## src/rtl/cache_fill_fsm_pkg.sv

```systemverilog
// Shared definitions for the cache miss/fill path: fill FSM states, default
// block geometry and the width helpers used by the fill engine and cache arrays.
package cache_defs;

    typedef enum logic [1:0] {
        IDLE  = 2'd0,
        FILL  = 2'd1,
        DRAIN = 2'd2
    } fill_state_t;

    localparam int DEF_DATA_W     = 16;
    localparam int DEF_WORDS      = 8;
    localparam int DEF_WORD_BYTES = 2;

    // Byte-offset bits inside one block.
    function automatic int off_w(input int words, input int word_bytes);
        return $clog2(words * word_bytes);
    endfunction

    function automatic int idx_w(input int words);
        return $clog2(words);
    endfunction

    // One extra bit so a counter can hold WORDS itself ("all done").
    function automatic int cnt_w(input int words);
        return $clog2(words) + 1;
    endfunction

    localparam int DEF_OFF_W = off_w(DEF_WORDS, DEF_WORD_BYTES);
    localparam int DEF_IDX_W = idx_w(DEF_WORDS);

endpackage

```

## src/rtl/cache_fill_fsm_counter.sv

```systemverilog
// Saturating up-counter with synchronous clear, enable and terminal-count flag.
// Used for the request (tx) and return (rx) word counts of a block fill.
module fill_counter #(
    parameter int W   = 4,
    parameter int MAX = 8
) (
    input  logic         clk,
    input  logic         rst,
    input  logic         i_clr,
    input  logic         i_en,
    output logic [W-1:0] o_count,
    output logic         o_tc
);

    logic [W-1:0] r_count;

    always_ff @(posedge clk or posedge rst) begin
        if (rst) begin
            r_count <= '0;
        end else if (i_clr) begin
            r_count <= '0;
        end else if (i_en && (r_count != W'(MAX))) begin
            r_count <= r_count + W'(1);
        end
    end

    assign o_count = r_count;
    assign o_tc    = (r_count == W'(MAX));

endmodule

```

## src/rtl/cache_fill_fsm.sv

```systemverilog
// Cache miss-handling engine: streams one block from pipelined memory into the
// data array, writes the tag with the last word, and stalls the pipeline meanwhile.
module cache_fill_fsm
    import cache_defs::*;
#(
    parameter int DATA_W     = DEF_DATA_W,
    parameter int ADDR_W     = 16,
    parameter int WORDS      = DEF_WORDS,
    parameter int WORD_BYTES = DEF_WORD_BYTES,
    parameter int MEM_LAT    = 4
) (
    input  logic                     clk,
    input  logic                     rst,
    input  logic                     miss_detected,
    input  logic [ADDR_W-1:0]        miss_address,
    output logic                     fsm_busy,
    output logic                     mem_en,
    output logic [ADDR_W-1:0]        memory_address,
    input  logic [DATA_W-1:0]        memory_data,
    input  logic                     memory_data_valid,
    output logic                     write_data_array,
    output logic [idx_w(WORDS)-1:0]  word_index,
    output logic [DATA_W-1:0]        fill_data,
    output logic                     write_tag_array,
    output fill_state_t              dbg_state
);

    localparam int OFF_W = off_w(WORDS, WORD_BYTES);
    localparam int IW    = idx_w(WORDS);
    localparam int CW    = cnt_w(WORDS);
    localparam int BSH   = $clog2(WORD_BYTES);
    localparam logic [ADDR_W-1:0] OFF_MASK = ADDR_W'((1 << OFF_W) - 1);

    if (WORDS < 2 || (WORDS & (WORDS - 1)) != 0 || (WORD_BYTES & (WORD_BYTES - 1)) != 0
        || MEM_LAT < 0) begin : g_param_check
        $error("cache_fill_fsm: WORDS/WORD_BYTES must be powers of 2 (WORDS>=2), MEM_LAT>=0");
    end

    fill_state_t       r_state;
    fill_state_t       w_state_nx;
    logic [ADDR_W-1:0] r_base;
    logic [CW-1:0]     w_tx;
    logic [CW-1:0]     w_rx;
    logic              w_tx_tc;
    logic              w_rx_tc;
    logic              w_start;
    logic              w_tx_en;
    logic              w_rx_ok;
    logic              w_last;

    // Memory returns are a one-way valid stream with no backpressure: every
    // cycle with memory_data_valid carries one word, in request order.
    assign w_rx_ok = (r_state != IDLE) && memory_data_valid && !w_rx_tc;
    assign w_last  = w_rx_ok && (w_rx == CW'(WORDS - 1));

    fill_counter #(.W(CW), .MAX(WORDS)) u_tx (
        .clk     (clk),
        .rst     (rst),
        .i_clr   (w_start),
        .i_en    (w_tx_en),
        .o_count (w_tx),
        .o_tc    (w_tx_tc)
    );

    fill_counter #(.W(CW), .MAX(WORDS)) u_rx (
        .clk     (clk),
        .rst     (rst),
        .i_clr   (w_start),
        .i_en    (w_rx_ok),
        .o_count (w_rx),
        .o_tc    (w_rx_tc)
    );

    always_ff @(posedge clk or posedge rst) begin
        if (rst) begin
            r_state <= IDLE;
            r_base  <= '0;
        end else begin
            r_state <= w_state_nx;
            if (w_start) begin
                r_base <= miss_address & ~OFF_MASK;
            end
        end
    end

    always_comb begin
        w_state_nx     = r_state;
        w_start        = 1'b0;
        w_tx_en        = 1'b0;
        mem_en         = 1'b0;
        memory_address = '0;
        case (r_state)
            IDLE: begin
                if (miss_detected) begin
                    w_start    = 1'b1;
                    w_state_nx = FILL;
                end
            end
            FILL: begin
                mem_en         = !w_tx_tc;
                w_tx_en        = !w_tx_tc;
                memory_address = r_base + (ADDR_W'(w_tx) << BSH);
                // Completion wins even if the last word lands before issuing ends.
                if (w_last) begin
                    w_state_nx = IDLE;
                end else if (w_tx == CW'(WORDS - 1)) begin
                    w_state_nx = DRAIN;
                end
            end
            DRAIN: begin
                if (w_last) begin
                    w_state_nx = IDLE;
                end
            end
            default: w_state_nx = IDLE;
        endcase
    end

    assign fsm_busy         = (r_state != IDLE) || ((r_state == IDLE) && miss_detected);
    assign write_data_array = w_rx_ok;
    assign word_index       = w_rx[IW-1:0];
    assign fill_data        = w_rx_ok ? memory_data : '0;
    assign write_tag_array  = w_last;
    assign dbg_state        = r_state;

endmodule

```

## config.mk

```make
export PLATFORM = ihp-sg13g2
export DESIGN_NAME = cache_fill_fsm
export DESIGN_NICKNAME = d
export VERILOG_FILES = /design/src/rtl/cache_fill_fsm_pkg.sv /design/src/rtl/cache_fill_fsm_counter.sv /design/src/rtl/cache_fill_fsm.sv
export SDC_FILE = /design/constraint.sdc
export NUM_CORES = 1
export LEC_CHECK = 0
export BUFFER_PORTS_ARGS = -buffer_cell sg13g2_buf_2
export CAP_MARGIN = 25
export CORE_MARGIN = 22
export CORE_UTILIZATION = 51
export CTS_BUF_LIST = sg13g2_buf_4 sg13g2_buf_8 sg13g2_buf_16
export CTS_CLUSTER_DIAMETER = 200
export CTS_CLUSTER_SIZE = 5
export DETAILED_ROUTE_END_ITERATION = 8
export GPL_TIMING_DRIVEN = 0
export HOLD_SLACK_MARGIN = 0.1
export PLACE_DENSITY = 0.95
export SETUP_SLACK_MARGIN = 0.1
export SYNTH_ARGS = -nofsm -noshare
export SYNTH_HDL_FRONTEND = slang
export SYNTH_SLANG_ARGS = --single-unit
```

## constraint.sdc

```tcl
create_clock -name clk -period 1.6 [get_ports clk]
set_input_delay 0 -clock clk [delete_from_list [all_inputs] [get_ports clk]]
set_output_delay 0 -clock clk [all_outputs]
set_load 0.01 [all_outputs]
```

==> flow_summary.toml, run 1 <==
[pwr]
leakagePower_nw = 104.3
clockPowerShare_pct = 9.2
max-vdd-ir-drop_uv = 7820
report.power.total_mw = 2.628
power_frac_seq_pct = 49.5
combPwrFrac_pct = 41.2
p_int_mw = 1.788
power_density_nw_per_um2 = 765.8
swShare_pct = 31.96
power.switching_mw = 0.8397

[floorplan]
ios = 77
die_height_um = 112.9
initial_core_util_pct = 51.90
dieArea_um2 = 12760
fp-row-count = 18
die_w_um = 112.9
nWellTaps = 0
coreArea_um2 = 4670

[clock_tree]
cts_root_buffer = "buf_4"
cts_resized = 0
clkTransAtPathRegs_ns = 0.04
cts_tree = "built"
cts.sinks = 22
htreeDepth = 2
clk_latency_ns = 0.19
clockBufferDepth = 2
numCtsBuffers = 5

[place]
placed_cells_incl_taps = 234
gp_congestion = 0.6239
portBuffers = 71
place_hpwl_um = 5014
place_ws_ns = 0.4133

[sta]
finalHoldViolations = 0
drv_slew = 0
post-route-min-period_ns = 1.313
timing.hold.ws_ns = 0.1191
tightest_slew_ns = 0.3011
drv_fanout = 0
finClkSkew_ns = 0.002220
slew_headroom_pct = 87.99
rsz0062_at_grt = "no"
fmax_mhz = 761.9
setup_ws_ns = 0.2874
setup_tns_ns = 0
setup_violations = 0
post-route-period-util_pct = 82.03

[drt]
totalWireLength_um = 6111
dr.pass1.iters = 4
viasPerCell = 5.196
vias = 1325
drt_iter0_drc = 95
wl_per_cell_um = 23.96
final_antenna_net_count = 0
drc = 0

[worst_setup_path]
arrival_ns = 1.31
cp-start-kind = "register"
worstPathMaxFanout = 8
crit_type = "register to output port"
worst_ep_required_time_ns = 1.60
cp-end-kind = "output port"

[layout]
drive_gt1_share_pct = 32.16
n_antenna_cell = 0
layoutNonFillerInstCount = 255
fin_nets = 291
syn_to_final_growth_pct = 41.54

[synthesis]
syn-num-nets = 192
ys_top_cells_by_area = "dfrbpq_1 44%, mux2_1 7.5%, and2_1 7.1%"
ys_warn_count = 1
synth_most_common_cell = "dfrbpq_1"
synth_top_area_share_pct = 44.46
syn_avg_cell_area_um2 = 15.54
ys_seq_area_share_pct = 44.46
synth_commonest_cells = "22 x dfrbpq_1, 20 x nor2_1, 19 x and2_1, 11 x nand2_1, 10 x mux2_1"
ys_types = 29
yosysTopAreaCell = "dfrbpq_1"
synth_area_um2 = 2424
syn_inst = 156
synth_ff_type = "dfrbpq_1"
synth_seq_cells = 22

[grt]
overflow = 0
grt_usage_pct = 6.758
grt_max_degree = 9
grt_first_pass_wirelength_um = 9144
grt_pass1_vias = 1370
antenna_found_initial = 0

[worst_hold_path]
hold_path_class = "input pin to asynchronous set/reset pin"

[flow_run]
cap_violations = 0

[outcome]
status = "completed"
## metal layers
| layer | global-route usage, % | routed length [um] |
|---|---|---|
| Metal4 | 0 | 121 |
| Metal5 | 0 | 0 |
| Metal3 | 11.15 | 2930 |
| Metal2 | 16.56 | 3059 |
## worst max-delay path, stage by stage (launching register included)
cell and delay, ns:
dfrbpq_1 0.27, nand4_1 0.32, nor3_1 0.20, xnor2_1 0.13, nor2_1 0.10, buf_2 0.11
## through the flow
stage | cell area, um^2 | utilization, %
floorplan | 2424 | -
global placement | 3068 | 65.70
detailed placement | 3119 | 66.78
CTS | 3431 | 73.47
global route | 3431 | 73.47
finish | 3431 | 73.47
## flip-flops by register name, indices dropped and copies added, names as in the netlist
signal	flops
r_base	12
u_rx.o_count	4
u_tx.o_count	4
dbg_state	2
## layout by cell type, fill, tap and decap left out
master,count
nor2b_1,2
mux2_1,10
nand2b_1,4
xor2_1,7
and3_1,1
xnor2_1,7
inv_1,10
nor4_2,1
buf_2,73
buf_4,5
and4_1,1
nor4_1,1
and2_1,19
nand4_1,4
dfrbpq_1,22
or2_1,1
nor3_1,3
nor2_1,20
or3_1,1
nand2_1,11
nand3_1,4
a21oi_1,7
a21o_1,2
dlygate4sd3_1,14
tielo,1
o21ai_1,8
nand3b_1,1
nand2_2,1
buf_8,1
inv_2,1
buf_1,12
## what timing repair did
action | CTS | global route
setup endpoints to repair | 0 | 0
hold buffers | 14 | 0
setup buffers | 0 | 0
hold endpoints to repair | 15 | 0
## cells by family after synthesis
| logic type | share of synthesized area [%] |
|---|---|
| compound gates | 6.662 |
| other cells | 0.2994 |
| xor+xnor | 8.383 |
| simple gates | 27.40 |
| flops | 44.46 |
| buf+inv | 5.314 |
| mux | 7.485 |
## final timing paths
check	from	endpoint	slack (ns)	cells after the start
min in group clk	memory_data[0]	fill_data[0]	0.20	3
min reg2reg	u_rx.o_count[3]	u_rx.o_count[3]	0.33	2
max	u_tx.o_count[3]	memory_address[13]	0.29	5
max reg2reg	dbg_state[0]	r_base[8]	0.41	6
max in group asynchronous	rst	u_rx.o_count[2]	1.18	4
min	rst	r_base[9]	0.12	3
## power groups by stage
stage / sequential, mW / clock (mW) / combinational [mW]
final: 1.30 / 0.242 / 1.08
after global routing: 1.33 / 0.266 / 1.19
after CTS: 1.30 / 0.246 / 1.10
after detailed placement: 1.31 / 0 / 1.07
after global placement: 1.30 / 0 / 1.02
after floorplan: 1.26 / 0 / 0.650
## area by class of cell
type	count	area, um^2
multi-input cells	116	1210
repair buffers	92	923.5
inverters	9	50.80
flip-flops and latches	22	1078
tie cells	1	7.258
plain buffers	8	78.02
fillers	212	1239
clock buffers	5	72.58
clock inverters	2	10.89
Note: power is estimated with default switching activity, not from simulation.
==> run 2, diff against run 1 <==
- ABC_AREA: default -> 1
- CORE_UTILIZATION: 51 -> 46
- PLACE_DENSITY: 0.95 -> 0.89
- clock period: 1.6 -> 1.28 ns (I/O delays scaled with it)
==> run 2 against run 1 <==
Net effect: the flow now finishes with violations (setup timing); worst hold slack better by 0.065 ns; core utilization rose by 2.9 points; combinational power grew 57%; clock power increased by 29%; register-to-register slack lost 0.28 ns; sequential share of layout area down 1.6 points; critical path depth grew 8; setup slack worse by 0.42 ns; design area is 6.2% higher; clock skew grew 0.00063 ns; largest cell class is now buffers; highest routed layer unchanged.
==> flow_summary.toml, run 2 <==
[outcome]
status = "finished, violations left"
violations = "setup timing"

[layout]
largest_reg_flops = 12
top_register = "r_base"
final_cell_mix = "78 x buf_2, 34 x buf_1, 19 x nor2_1, 19 x inv_1, 18 x dfrbpq_1"
multi_input_area_um2 = 1138
design_area_um2 = 3643
drive_gt1_share_pct = 41.96
fin_nets = 322
final_common_cell = "buf_2"
syn_to_final_growth_pct = 59.37
regArea_um2 = 1085
layoutNonFillerInstCount = 286
fin_util_pct = 76.41
nFillCells = 197
n_antenna_cell = 0

[grt]
grt_usage_pct = 7.978
grt_first_pass_wirelength_um = 10950
grt_pass1_vias = 1545
antenna_found_initial = 0
grt_max_degree = 9
overflow = 0

[worst_setup_path]
cp-start-kind = "register"
crit_type = "register to output port"
r2r-start = "dbg_state[0]"
arrival_ns = 1.41
startpoint = "r_base[5]"
cp-end-kind = "output port"
worstPathMaxFanout = 2
r2r_slack_ns = 0.13
worst_ep_required_time_ns = 1.28

[synthesis]
synth_area_um2 = 2286
ys_warn_count = 1
synth_commonest_cells = "27 x nor2_1, 22 x dfrbpq_1, 20 x inv_1, 17 x and2_1, 13 x nor3_1"
syn_avg_cell_area_um2 = 14.29
yosysTopAreaCell = "dfrbpq_1"
ys_top_cells_by_area = "dfrbpq_1 47%, nor2_1 8.6%, and2_1 6.7%"
synth_seq_cells = 22
synth_most_common_cell = "nor2_1"
syn_inst = 160
synth_ff_type = "dfrbpq_1"
synth_top_area_share_pct = 47.14
ys_seq_area_share_pct = 47.14
syn-num-nets = 196
ys_types = 21

[drt]
metal3_length_um = 2411
totalWireLength_um = 7879
final_antenna_net_count = 0
drc = 0
vias = 1568
wl_per_cell_um = 27.55
viasPerCell = 5.483
dr.pass1.iters = 4
wl_metal4_um = 660
drt_iter0_drc = 155
wl_metal2_um = 4807

[clock_tree]
cts_tree = "built"
cts_root_buffer = "buf_4"
cts.sinks = 22
clockBufferDepth = 2
htreeDepth = 2
clkTransAtPathRegs_ns = 0.05
numCtsBuffers = 5
clk_latency_ns = 0.19

[floorplan]
nWellTaps = 0
die_w_um = 114.5
dieArea_um2 = 13110
ios = 77
die_height_um = 114.5
coreArea_um2 = 4768
initial_core_util_pct = 47.95
fp-row-count = 18

[pwr]
leakagePower_nw = 104.7
report.power.total_mw = 3.577
max-vdd-ir-drop_uv = 5580
power_density_nw_per_um2 = 981.8

[sta]
setup_tns_ns = -0.8165
slew_headroom_pct = 90.82
rsz0062_at_grt = "yes"
drv_fanout = 0
tightest_slew_ns = 0.2302
post-route-min-period_ns = 1.412
finalHoldViolations = 0
timing.hold.ws_ns = 0.1838
finClkSkew_ns = 0.002849
drv_slew = 0
fmax_mhz = 708.4
setup_violations = 9
post-route-period-util_pct = 110.3
setup_ws_ns = -0.1317

[flow_run]
cap_violations = 0

[place]
place_hpwl_um = 4893
gp_congestion = 0.4753
placed_cells_incl_taps = 239
place_ws_ns = -0.05345
portBuffers = 71
postPlaceCellArea_um2 = 2988

[worst_hold_path]
hp-start = "miss_detected"
hold_path_class = "input pin to register"
run 2: cell count changes after synthesis, moves of 3 or more:
cell / before / now
inv_1: 8 / 20
nor3_1: 3 / 13
nor2_1: 20 / 27
xnor2_1: 7 / 0
xor2_1: 7 / 0
buf_1: 5 / 8
nand2b_1: 4 / 1
nor3_2: 0 / 3
run 2: cell families (layout without fill, tap and decap cells):
kind of cell | after synthesis | count (layout) | synth area share [%]
buffers and inverters | 28 | 154 | 7.302
and+or+nand+nor | 86 | 86 | 32.94
other | 1 | 1 | 0.3175
DFF | 22 | 22 | 47.14
muxes | 8 | 8 | 6.349
AOI/OAI and AO/OA | 15 | 15 | 5.952
run 2: critical path: stages (launching register included):
cell      delay, ns
dfrbpq_2       0.20
nand3_1        0.15
buf_1          0.11
buf_1          0.07
buf_1          0.06
buf_1          0.06
buf_1          0.06
buf_1          0.06
buf_1          0.06
buf_2          0.08
inv_1          0.04
nor2_1         0.06
nor3_2         0.10
buf_2          0.11
run 2: cell type report:
cell class	instances	area share [%]
sequential	22	29.78
clock buffer	5	1.992
tie	1	0.1992
clock inverter	2	0.2988
timing repair buffer	119	31.62
inverter	20	3.237
multi-input combinational	109	31.23
buffer	8	1.643
run 2: path summary, 6_finish.rpt:
| kind | endpoint | cells past startpoint |
|---|---|---|
| worst max-delay path | memory_address[6] | 13 |
| worst min-delay path | dbg_state[0] | 4 |
| worst max register to register | r_base[7] | 6 |
| worst min register to register | r_base[10] | 1 |
| max in group asynchronous | r_base[12] | 4 |
| min in group asynchronous | r_base[5] | 3 |
run 2: what timing repair did:
| item | in CTS | in global routing |
|---|---|---|
| setup buffers | 22 | 6 |
| resized for setup | 22 | 20 |
| hold buffers | 12 | 0 |
| pin swaps | 8 | 14 |
| endpoints found under the hold margin | 12 | 0 |
| setup endpoints to repair | 24 | 30 |
run 2: per-layer routing:
| layer | GRT usage (%) | part of all wire (%) |
|---|---|---|
| Metal5 | 0 | 0 |
| Metal4 | 0.9122 | 8.4 |
| Metal3 | 8.852 | 31 |
| Metal2 | 24.44 | 61 |
run 2: power by group:
part,switching (mW),internal [mW]
Clock,0.162,0.149
Sequential,0.187,1.38
Combinational,0.887,0.808
Total,1.24,2.34
